<file path="config.mk">
export PLATFORM = asap7
export DESIGN_NAME = led_status_driver
export DESIGN_NICKNAME = d
export VERILOG_FILES = /design/src/rtl/led_status_driver.sv
export SDC_FILE = /design/constraint.sdc
export NUM_CORES = 1
export LEC_CHECK = 0
export BUFFER_PORTS_ARGS = -buffer_cell BUFx2_ASAP7_75t_R
export CORE_MARGIN = 2
export CORE_UTILIZATION = 63
export CORNER = TC
export DETAILED_ROUTE_END_ITERATION = 8
export GPL_ROUTABILITY_DRIVEN = 0
export HOLD_SLACK_MARGIN = 5.0
export PLACE_DENSITY_LB_ADDON = 0.3
export SLEW_MARGIN = 20
export SYNTH_ARGS = -nofsm -noshare
export SYNTH_HDL_FRONTEND = slang
export SYNTH_SLANG_ARGS = --single-unit
</file>
<file path="constraint.sdc">
# times in ps, capacitances in fF
create_clock -name clk -period 970 [get_ports clk]
set_input_delay 194 -clock clk [delete_from_list [all_inputs] [get_ports clk]]
set_output_delay 194 -clock clk [all_outputs]
set_load 5 [all_outputs]
</file>
<file path="src/rtl/led_status_driver.sv">
// Six-LED status driver with SOLID, BLINK, FLASH and OFF display modes.
// Define LED_PWM_EN to gate the LEDs with a free-running brightness PWM.
module led_status_driver #(
  parameter int CLOCK_FREQ  = 125_000_000,
  parameter int BLINK_HZ    = 2,
  parameter int FLASH_COUNT = 3,
  parameter int PWM_BITS    = 8
) (
  input  logic                clk,
  input  logic                rst,
  input  logic [5:0]          in_data,
  input  logic [1:0]          in_mode,
  input  logic                in_valid,
  output logic                in_ready,
  input  logic [PWM_BITS-1:0] brightness,
  output logic [5:0]          leds
);

  localparam int HP_RAW  = CLOCK_FREQ / (2 * BLINK_HZ);
  localparam int HP      = (HP_RAW > 0) ? HP_RAW : 1;
  localparam int HP_W    = (HP > 1) ? $clog2(HP) : 1;
  localparam int FC_RAW  = $clog2(FLASH_COUNT + 1);
  localparam int FC_W    = (FC_RAW > 0) ? FC_RAW : 1;
  localparam int FC_LASTI = (FLASH_COUNT > 0) ? FLASH_COUNT - 1 : 0;

  localparam logic [HP_W-1:0] HP_LAST = HP_W'(HP - 1);
  localparam logic [FC_W-1:0] FC_LAST = FC_W'(FC_LASTI);

  // Encodings match in_mode so an accepted mode maps straight onto a state.
  typedef enum logic [1:0] {
    S_SOLID = 2'b00,
    S_BLINK = 2'b01,
    S_FLASH = 2'b10,
    S_OFF   = 2'b11
  } state_t;

  state_t          state, state_next;
  logic [5:0]      pattern, pattern_next;
  logic            phase, phase_next;
  logic [HP_W-1:0] hp_cnt, hp_next;
  logic [FC_W-1:0] flash_cnt, flash_next;
  logic [5:0]      leds_next;
  logic            gate;
  logic            accept;
  logic            hp_wrap;

`ifdef LED_PWM_EN
  logic [PWM_BITS-1:0] pwm_cnt;

  always_ff @(posedge clk or posedge rst) begin
    if (rst) begin
      pwm_cnt <= '0;
    end else begin
      pwm_cnt <= pwm_cnt + PWM_BITS'(1);
    end
  end

  // Full-scale brightness must stay lit through the counter's top value.
  assign gate = (pwm_cnt < brightness) || (&brightness);
`else
  logic unused_brightness;

  assign unused_brightness = ^brightness;
  assign gate              = 1'b1;
`endif

  assign in_ready = (state != S_FLASH);
  assign accept   = in_valid && in_ready;
  assign hp_wrap  = (hp_cnt == HP_LAST);

  always_ff @(posedge clk or posedge rst) begin
    if (rst) begin
      state     <= S_OFF;
      pattern   <= '0;
      phase     <= 1'b0;
      hp_cnt    <= '0;
      flash_cnt <= '0;
      leds      <= '0;
    end else begin
      state     <= state_next;
      pattern   <= pattern_next;
      phase     <= phase_next;
      hp_cnt    <= hp_next;
      flash_cnt <= flash_next;
      leds      <= leds_next;
    end
  end

  always_comb begin
    state_next   = state;
    pattern_next = pattern;
    phase_next   = phase;
    hp_next      = hp_cnt;
    flash_next   = flash_cnt;
    leds_next    = '0;

    case (state)
      S_SOLID: leds_next = pattern & {6{gate}};
      S_BLINK, S_FLASH: leds_next = phase ? (pattern & {6{gate}}) : 6'h00;
      default: leds_next = 6'h00;
    endcase

    if (state == S_BLINK || state == S_FLASH) begin
      if (hp_wrap) begin
        hp_next    = '0;
        phase_next = ~phase;
      end else begin
        hp_next = hp_cnt + HP_W'(1);
      end
    end

    // A flash pulse is complete at the end of its off-phase.
    if (state == S_FLASH && hp_wrap && !phase) begin
      if (flash_cnt == FC_LAST) begin
        state_next = S_SOLID;
        flash_next = '0;
        phase_next = 1'b0;
        hp_next    = '0;
      end else begin
        flash_next = flash_cnt + FC_W'(1);
      end
    end

    if (accept) begin
      state_next   = state_t'(in_mode);
      pattern_next = in_data;
      hp_next      = '0;
      flash_next   = '0;
      phase_next   = (in_mode == S_BLINK || in_mode == S_FLASH);
    end
  end

endmodule

</file>
==> Word level (Yosys, flattened, before mapping) <==
Cells that the tools add are included.
{ "word_totals": {"in_bits": 19, "elab_cells": 45, "out_inout_bits": 7, "regBits": 42} }
{ "op_classes": {"bitwise_logic": 1, "addsub": 2, "eq_ne": 7, "muxes": 18, "n_reduce_logical": 11} }
{ "op_table": {"columns": ["operator", "n"], "rows": [
  ["25-bit 2-to-1 mux", 5],
  ["25-bit by 1-bit adder with 25-bit output, second input constant", 1],
  ["25-bit equality test, second input constant", 1],
  ["2-bit 2-to-1 mux", 6],
  ["6-bit case mux with 2 select lines", 1],
  ["2-bit equality test, second input constant", 3],
  ["6-bit 2-to-1 mux", 1],
  ["1-bit 2-to-1 mux", 5],
  ["2-bit by 1-bit equality test with 1-bit output, second input constant", 2],
  ["2-bit nonzero test", 2],
  ["1-bit logical AND", 3],
  ["2-bit by 1-bit adder with 2-bit output, second input constant", 1],
  ["2-bit zero test", 1],
  ["1-bit logical OR", 2],
  ["2-bit inequality test, second input constant", 1],
  ["2-bit AND reduction", 1],
  ["2-bit OR reduction", 1],
  ["1-bit zero test", 1],
  ["1-bit inverter", 1]
]} }

==> Depth between registers and ports, before layout <==
Gate-level depths: netlist of the first run.
{ "depth": {"depth_word": 6, "ltp_mapped": 7, "mapped_depth_nobuf": 5} }

==> Least setup slack after synthesis of the first run <==
OpenSTA, ideal clock, no wires.
{ "synth_path": {"path_kind": "input to register", "startpoint": "in in_valid", "endpoint": "reg hp_cnt[11]", "n_path_buf": 1, "arrival_time_ps": 307.6, "t_required_ps": 949.1, "setup_ps": 20.9, "slack_ps": 641.5, "path_stages": 4, "path_cell_list": "AND2x2 -> NOR2x1 -> BUFx2 -> AND3x1"} }
{ "synth_via": {"elab_chain_len": 2} }
{ "synth_lines": {"columns": ["element", "line", "text"], "rows": [
  ["from (decl)", "13", "input logic in_valid,"],
  ["1-bit logical AND", "68", "assign accept = in_valid && in_ready;"],
  ["25-bit 2-to-1 mux", "124", "if (accept) begin"],
  ["net hp_next[11]", "40", "logic [HP_W-1:0] hp_cnt, hp_next;"],
  ["to (signal assigned)", "83", "hp_cnt <= hp_next;"],
  ["to (decl)", "40", null]
]} }
The timed path passes the listed nets, and every way through them passes these cells.
A chain may end at the register's enable or synchronous reset.

==> Worst setup path in the final report of the first run <==
{ "layout_path": {"startpoint": "reg state[1]", "endpoint": "out in_ready"} }
{ "layout_via": {"elab_chain_len": 1} }
{ "layout_lines": {"columns": ["element", "line", "text"], "rows": [
  ["from (decl)", "37", "state_t state, state_next;"],
  ["from (signal assigned)", "80", "state <= state_next;"],
  ["2-bit inequality test", "67", "assign in_ready = (state != S_FLASH);"],
  ["to (decl)", "14", "output logic in_ready,"]
]} }
No other way between the ends.

==> qor.yml, run 1 <==
syn_avg_cell_area_um2: 0.154
cp-start-kind: "flip-flop"
cts.sinks: 42
tightestPinTransition_ps: 187
setup_ws_ps: 555
drt_wl_total_um: 516
h-tree-depth: 2
wire_per_inst_um: 1.64
dieArea_um2: 124
syn-cell-area_um2: 32.1
post-route-period-util: 0.428
fin_skew_ps: 6.47
drcViolationCount: 0
start_util: 0.672
pre_cts_slack_ps: 557
synth_flop_cell: "DFFASRHQNx1"
num_vias: 2001
grt_pass1_vias: 1888
vdd_ir_drop_max_v: 0.000858
synth_most_common_cell: "DFFASRHQNx1"
grt_max_degree: 43
clk_pin_slew_ps: 38
yosys-top-cells-area: "DFFASRHQNx1 (50%), OR4x1 (5.4%), XOR2x2 (5.0%)"
finalHoldViolCount: 0
core_um2: 47.7
worst-setup-path-type: "reg -> out"
area_growth_pct: 13.8
cts-buffers-inserted: 5
cts-hold-fix-buffers: 0
cts_buffer_depth: 2
syn_inst: 209
io_pins: 26
nets: 283
hold_slack_ps: 58.6
cap_violations: 0
die_y_um: 11.1
finalSetupViolCount: 0
fin_tns_setup_ps: 0
die_x_um: 11.1
path_max_fanout: 5
p_total_mw: 0.111
powerDensity_nw_per_um2: 3040
yosysSeqAreaShare: 0.496
row_count: 25
ctsResizeCount: 0
fmax_mhz: 2410
drt_pass1_iterations: 4
io_buffers: 17
layout-drive-gt1-share: 0.246
yosysTopAreaCell: "DFFASRHQNx1"
ys_top_cells_by_count: "DFFASRHQNx1 (42), NOR2x1 (17), OR4x1 (17)"
post-route-min-period_ps: 415
drtIter0Drc: 72
end_kind: "output port"
status: "completed"
cts_root_buf: "BUFx2"
viasPerCell: 6.37
post-route-util: 0.765
grt_pass1_wl_um: 862
dpl.hpwl_um: 374
leakage_nw: 23.4
ys_types: 27
grt_use_total: 0.0528
synth_top_area_frac: 0.496
postCtsSetupRepairBufs: 0
cts_tree: "done"
yosys_warnings: 1
antennaDiodeCount: 0
async_flop_share: 1.00
rsz0062_at_grt: "false"
hp-class: "reg -> reg"
ys_ff_latch: 42
slew_headroom: 0.417
clk_latency_ps: 54
ant_nets: 0
required_ps: 776
grt_overflow_total: 0
cp_data_arrival_time_ps: 221
slew_violations: 0
metrics by stage:
step | instance area [um^2] | std cells
CTS | 36.5 | 314
global placement | 35.8 | 307
floorplan | 33.9 | 250
detailed placement | 35.8 | 307
global route | 36.5 | 314
finish | 36.5 | 314
critical path, stage by stage, from the launching register on:
cell	delay [ps]
DFFASRHQNx1	77
INVx1	29
NAND2x1	26
BUFx2	35
power by group:
group	switching (mW)	internal, mW
registers	0.00583	0.0447
logic	0.0193	0.0118
clock network	0.0156	0.0139
cells by family (layout without fill, tap and decap cells):
family,after synthesis,count (layout),synth area share
AND/OR/NAND/NOR,105,105,0.308
AO/OA/AOI/OAI,21,21,0.0727
adder cells (fa/ha/maj),1,1,0.00409
XOR/XNOR,14,14,0.0704
buffers and inverters,25,39,0.0477
flip-flops,42,42,0.496
other,1,42,0.00136
sequential cells by signal (all words and copies together) (netlist names):
register / flops
flash_cnt: 2
hp_cnt: 25
pattern: 6
leds: 6
state: 2
phase: 1
routing by layer:
layer,wire (um),vias up,GRT usage
M1,-,781,-
M4,49,18,0.0201
M5,19,0,0.0187
M2,180,1102,0.112
M7,0,-,0
M3,265,100,0.106
M6,0,0,0
placed cells by master (no fill, tap or decap), types with 2 or more instances in the layout:
cell,netlist,routed
AND2x2,9,9
AND2x4,3,3
AND3x1,15,15
AND4x1,4,4
AND5x1,2,2
AO21x1,5,5
AOI211x1,2,2
BUFx10,0,2
BUFx2,9,22
DFFASRHQNx1,42,42
INVx1,14,14
NAND2x1,16,16
NOR2x1,17,17
OA21x2,9,9
OAI21x1,3,3
OR2x2,5,5
OR3x1,12,12
OR4x1,17,17
OR5x1,5,5
TIEHIx1,1,42
XNOR2x2,3,3
XOR2x2,10,10
worst paths after layout:
check                                             from                     end  slack, ps  cells past startpoint
worst max-delay path              state[1]$_DFFE_PP1P_                in_ready        555                      3
worst min-delay path            pattern[5]$_DFFE_PP0P_       leds[5]$_DFF_PP0_         59                      1
worst max register to register     hp_cnt[0]$_DFF_PP0_    hp_cnt[16]$_DFF_PP0_        605                      5
worst min register to register  pattern[5]$_DFFE_PP0P_       leds[5]$_DFF_PP0_         59                      1
max in group asynchronous                          rst    state[0]$_DFFE_PP1P_        731                      3
min in group asynchronous                          rst  pattern[1]$_DFFE_PP0P_        178                      3
cell type report:
class	instances	area, um^2
Tie cell	42	1.84
Clock buffer	7	0.773
Timing Repair Buffer	18	1.33
Fill cell	244	11.2
Multi-Input combinational cell	141	14.6
Inverter	14	0.612
Tap cell	50	1.46
Sequential cell	42	15.9
(Power assumes the default switching activity.)
==> run 2: changes to the inputs <==
--- a/config.mk
+++ b/config.mk
@@ -7,7 +7,7 @@
 export LEC_CHECK = 0
 export BUFFER_PORTS_ARGS = -buffer_cell BUFx2_ASAP7_75t_R
 export CORE_MARGIN = 2
-export CORE_UTILIZATION = 63
+export CORE_UTILIZATION = 59
 export CORNER = TC
 export DETAILED_ROUTE_END_ITERATION = 8
 export GPL_ROUTABILITY_DRIVEN = 0
==> constraint.sdc (replaced) <==
# times in ps, capacitances in fF
create_clock -name clk -period 410 [get_ports clk]
set_input_delay 82 -clock clk [delete_from_list [all_inputs] [get_ports clk]]
set_output_delay 82 -clock clk [all_outputs]
set_load 5 [all_outputs]
==> run 2 against run 1 <==
  * Design area rose by 0.20%
  * Global-route usage fell by 0.36 points
  * Total power rose by 130%
  * Final cell count rose by 1.3%
  * Critical endpoint is now hp_cnt[16]$_DFF_PP0_
  * Clock power rose by 100%
  * Critical path type is now reg -> reg
  * Clock skew barely moved
  * Hold slack got worse by 18 ps
==> qor.yml, run 2 (synthesis results as in run 1) <==
grt_overflow_total: 0
worst-setup-path-type: "reg -> reg"
dpl.hpwl_um: 360
viasPerCell: 6.63
drcViolationCount: 0
cts-hold-fix-buffers: 0
core_um2: 51.2
fmax_mhz: 2750
antennaDiodeCount: 0
grt_use_total: 0.0492
finalHoldViolCount: 0
min-delay-start: "in_data[4]"
path_max_fanout: 13
vdd_ir_drop_max_v: 0.00173
grt_pass1_vias: 1770
grt_pass1_wl_um: 820
cp_data_arrival_time_ps: 402
cp_slowest_stage_delay_ps: 89
crit_chain: "OR4x1 -> OR5x1 -> OR5x1 -> XOR2x2 -> AND2x2"
num_vias: 2107
regMostFlops: "hp_cnt"
leakage_nw: 23.4
io_buffers: 17
post-route-period-util: 0.887
ant_nets: 0
cts_root_buf: "BUFx2"
cts_tree: "done"
critical_path.startpoint: "hp_cnt[0]$_DFF_PP0_"
postCtsSetupRepairBufs: 0
start_util: 0.627
hp-class: "in -> reg"
cts.sinks: 42
h-tree-depth: 2
cts-buffers-inserted: 5
io_pins: 26
ctsResizeCount: 0
top_regs: "hp_cnt (25), leds (6), pattern (6)"
hold_slack_ps: 40.6
fillers: 269
largest_reg_flops: 25
fin_area_um2: 36.6
grt_max_degree: 43
grtUsagem3: 0.0918
row_count: 26
placed_cell_area_um2: 36.0
status: "completed"
fin_skew_ps: 6.47
drt_wl_total_um: 500
drtIter0Drc: 55
cap_violations: 0
layout-drive-gt1-share: 0.252
clk_latency_ps: 56
cp-start-kind: "flip-flop"
wire_per_inst_um: 1.57
powerDensity_nw_per_um2: 6910
post-route-min-period_ps: 363
grt_use_m4: 0.0187
end_kind: "flip-flop"
fin_tns_setup_ps: 0
required_ps: 449
worst_path_most_repeated_cell: "OR5x1"
clk_pin_slew_ps: 40
die_y_um: 11.4
die_x_um: 11.4
finalSetupViolCount: 0
area_growth_pct: 14.0
rr_startpoint: "hp_cnt[0]$_DFF_PP0_"
drt_pass1_iterations: 4
slew_violations: 0
cts_buffer_depth: 2
top_usage_layer: "M2"
dieArea_um2: 129
gr-usage-m2: 0.113
nets: 285
cpMaxStageDelayCell: "OR5x1"
mostFrequentLayoutCells: "DFFASRHQNx1 (42), TIEHIx1 (42), BUFx2 (22)"
rsz0062_at_grt: "false"
slew_headroom: 0.606
p_total_mw: 0.253
tightestPinTransition_ps: 126
-- run 2: changes by cell type in the layout (fill, tap and decap cells not counted), sizes merged --
cell  previous run  this run
BUF             25        26
INV             14        15
-- run 2: cell type report --
class                   count  area (um^2)  area share
flip-flops and latches     42         15.9       0.435
well taps                  52         1.52      0.0414
clock inverters             1       0.0729     0.00199
clock buffers               6        0.539      0.0147
tie cells                  42         1.84      0.0502
repair buffers             20         1.50      0.0410
inverters                  14        0.612      0.0167
multi-input cells         141         14.6       0.399
-- run 2: power breakdown --
group | internal (mW) | leakage [nW] | total (mW) | switching, mW
Combinational | 0.0284 | 16.2 | 0.0731 | 0.0447
Sequential | 0.106 | 6.54 | 0.119 | 0.0136
Clock | 0.0217 | 0.657 | 0.0603 | 0.0386
Total | 0.156 | 23.4 | 0.253 | 0.0970
-- run 2: worst paths after layout --
path | to | slack (ps) | cells after the start
setup reg to reg | hp_cnt[16]$_DFF_PP0_ | 47 | 5
hold / removal | pattern[4]$_DFFE_PP0P_ | 41 | 2
min in group asynchronous | pattern[0]$_DFFE_PP0P_ | 62 | 3
setup / recovery | hp_cnt[16]$_DFF_PP0_ | 47 | 5
max in group asynchronous | state[1]$_DFFE_PP1P_ | 286 | 3
hold reg to reg | leds[4]$_DFF_PP0_ | 59 | 1
-- run 2: worst max-delay path, delay by kind of cell, from the launching register on --
| kind | cells | cell delay (ps) |
|---|---|---|
| xor+xnor | 1 | 35 |
| flops | 1 | 85 |
| simple gates | 4 | 224 |
-- run 2: per-stage QoR --
step                worst slack (ps)  instances   util
CTS                             49.7        318  0.715
floorplan                       87.9        250      -
global route                    37.2        318  0.715
detailed placement              57.1        311  0.703
global placement                58.8        311  0.703
finish                          46.5        318  0.715
-- run 2: metal layers --
metal / vias up / routed length, um
M2: 1166 / 179
M6: 0 / 0
M5: 0 / 26
M4: 19 / 43
M1: 786 / -
M7: - / 0
M3: 136 / 251
==> run 3: changes to the inputs <==
--- a/config.mk
+++ b/config.mk
@@ -7,7 +7,7 @@
 export LEC_CHECK = 0
 export BUFFER_PORTS_ARGS = -buffer_cell BUFx2_ASAP7_75t_R
 export CORE_MARGIN = 2
-export CORE_UTILIZATION = 59
+export CORE_UTILIZATION = 53
 export CORNER = TC
 export DETAILED_ROUTE_END_ITERATION = 8
 export GPL_ROUTABILITY_DRIVEN = 0
==> constraint.sdc (replaced) <==
# times in ps, capacitances in fF
create_clock -name clk -period 305 [get_ports clk]
set_input_delay 61 -clock clk [delete_from_list [all_inputs] [get_ports clk]]
set_output_delay 61 -clock clk [all_outputs]
set_load 5 [all_outputs]
==> run 3 against run 2 <==
  * Global-route usage is 0.062 points higher
  * Die area grew 7.3%
  * Via count up 3.7%
  * Clock skew decreased by 1.6 ps
  * Final cell count grew 10%
  * Design area grew 7.9%
  * Count of clock-buffer cells in the layout increased by 2
  * Routed wire length grew 10%
  * Critical path depth is 1 higher
  * Hold slack got worse by 18 ps
  * Combinational power increased by 63%
  * Maximum frequency increased by 20%
==> qor.yml, run 3 (synthesis results as in run 1) <==
drt_wl_total_um: 550
clk_pin_slew_ps: 37
finalHoldViolCount: 0
fin_skew_ps: 4.87
drt_pass1_iterations: 2
post-route-period-util: 0.990
cts_tree: "done"
top_regs: "hp_cnt (25), leds (6), pattern (6)"
p_sw_mw: 0.133
powerDensity_nw_per_um2: 9340
cap_violations: 0
status: "completed"
power_frac_comb: 0.322
tightestPinTransition_ps: 118
slew_headroom: 0.631
slew_violations: 0
clk_latency_ps: 54
die_x_um: 11.8
p_total_mw: 0.369
grt_pass1_wl_um: 903
post-route-min-period_ps: 302
drcViolationCount: 0
hold_end: "pattern[1]$_DFFE_PP0P_"
rr_startpoint: "hp_cnt[2]$_DFF_PP0_"
p_int_mw: 0.236
regMostFlops: "hp_cnt"
wire_per_inst_um: 1.57
reg2reg_to: "hp_cnt[16]$_DFF_PP0_"
cts_root_buf: "BUFx2"
h-tree-depth: 2
hp-class: "in -> reg"
rrSetupSlack_ps: 3
start_util: 0.550
grt_use_total: 0.0499
nets: 313
layout-drive-gt1-share: 0.329
switching_share: 0.360
m3_length_um: 281
cp_num_buf_inv: 1
grt_max_degree: 17
leakage_nw: 29.2
cts-hold-fix-buffers: 0
crit_chain: "OR4x1 -> OR5x1 -> BUFx6f -> OR5x1 -> XOR2x2 -> AND2x2"
ant_nets: 0
top_layer: "M5"
num_vias: 2184
cts.sinks: 42
mostFrequentLayoutCells: "DFFASRHQNx1 (42), TIEHIx1 (42), BUFx3 (29)"
dpl.hpwl_um: 427
vdd_ir_drop_max_v: 0.00229
cts-buffers-inserted: 5
die_y_um: 11.8
end_kind: "flip-flop"
wirelength_m2_um: 198
pwr-share-clk: 0.258
path_max_fanout: 10
grt_overflow_total: 0
antennaDiodeCount: 0
fmax_mhz: 3310
worst_path_most_repeated_cell: "OR5x1"
largest_reg_flops: 25
row_count: 28
dieArea_um2: 139
fin_tns_setup_ps: 0
rsz0062_at_grt: "false"
wl_m4_um: 40
whs_path_depth: 2
cp_data_arrival_time_ps: 340
area_growth_pct: 23.1
r2r_cells: 6
p_seq_frac: 0.420
required_ps: 344
grt_pass1_vias: 2010
cpMaxStageDelayCell: "DFFASRHQNx1"
min-delay-start: "in_data[1]"
core_um2: 58.4
cp_slowest_stage_delay_ps: 67
cts_buffer_depth: 2
worst-setup-path-type: "reg -> reg"
viasPerCell: 6.22
cp-start-kind: "flip-flop"
io_pins: 26
drtIter0Drc: 72
critical-path-top-delay-family: "simple AND/OR/NAND/NOR gates"
finalSetupViolCount: 0
io_buffers: 17
==> run 3: cell type report <==
| cell class | count | area, um^2 |
|---|---|---|
| Clock buffer | 8 | 0.816 |
| Fill cell | 313 | 18.9 |
| Inverter | 14 | 0.612 |
| Multi-Input combinational cell | 141 | 14.6 |
| Sequential cell | 42 | 15.9 |
| Tap cell | 56 | 1.63 |
| Tie cell | 42 | 1.84 |
| Timing Repair Buffer | 48 | 4.07 |
==> run 3: repair_timing <==
item | in CTS | in global routing
setup endpoints to repair | 0 | 2
resized for setup | 0 | 1
setup buffers | 0 | 1
==> run 3: worst max-delay path by stage <==
stage	start	to	slack [ps]	depth (start not counted)
after CTS	hp_cnt[0]$_DFF_PP0_	hp_cnt[18]$_DFF_PP0_	3	6
after floorplan	hp_cnt[0]$_DFF_PP0_	hp_cnt[19]$_DFF_PP0_	-11	6
final	hp_cnt[2]$_DFF_PP0_	hp_cnt[16]$_DFF_PP0_	3	6
after global placement	hp_cnt[0]$_DFF_PP0_	hp_cnt[18]$_DFF_PP0_	11	6
after global routing	hp_cnt[3]$_DFF_PP0_	hp_cnt[16]$_DFF_PP0_	0.7	6
after detailed placement	hp_cnt[0]$_DFF_PP0_	hp_cnt[18]$_DFF_PP0_	10	6
==> run 3: metrics by stage <==
stage               instances  worst slack [ps]   util  area [um^2]  hold WS [ps]
floorplan                 250             -10.9      -         33.9          59.7
global placement          342              11.0  0.661         38.6          60.8
detailed placement        342              9.71  0.661         38.6          61.5
CTS                       350              2.63  0.675         39.4          22.1
global route              351             0.683  0.677         39.5          18.2
finish                    351              3.20  0.677         39.5          22.2
==> run 3: per-layer routing <==
layer | track usage | vias up
M5 | 0.0185 | 0
M3 | 0.103 | 110
M2 | 0.105 | 1209
M6 | 0 | 0
M7 | 0 | -
M4 | 0.0166 | 23
M1 | - | 842
==> run 3: power groups by stage <==
stage,clock [mW],combinational (mW),sequential (mW)
floorplan,0,0.0822,0.162
global placement,0,0.118,0.159
detailed placement,0,0.120,0.159
CTS,0.0956,0.120,0.155
global route,0.100,0.125,0.156
finish,0.0951,0.119,0.155
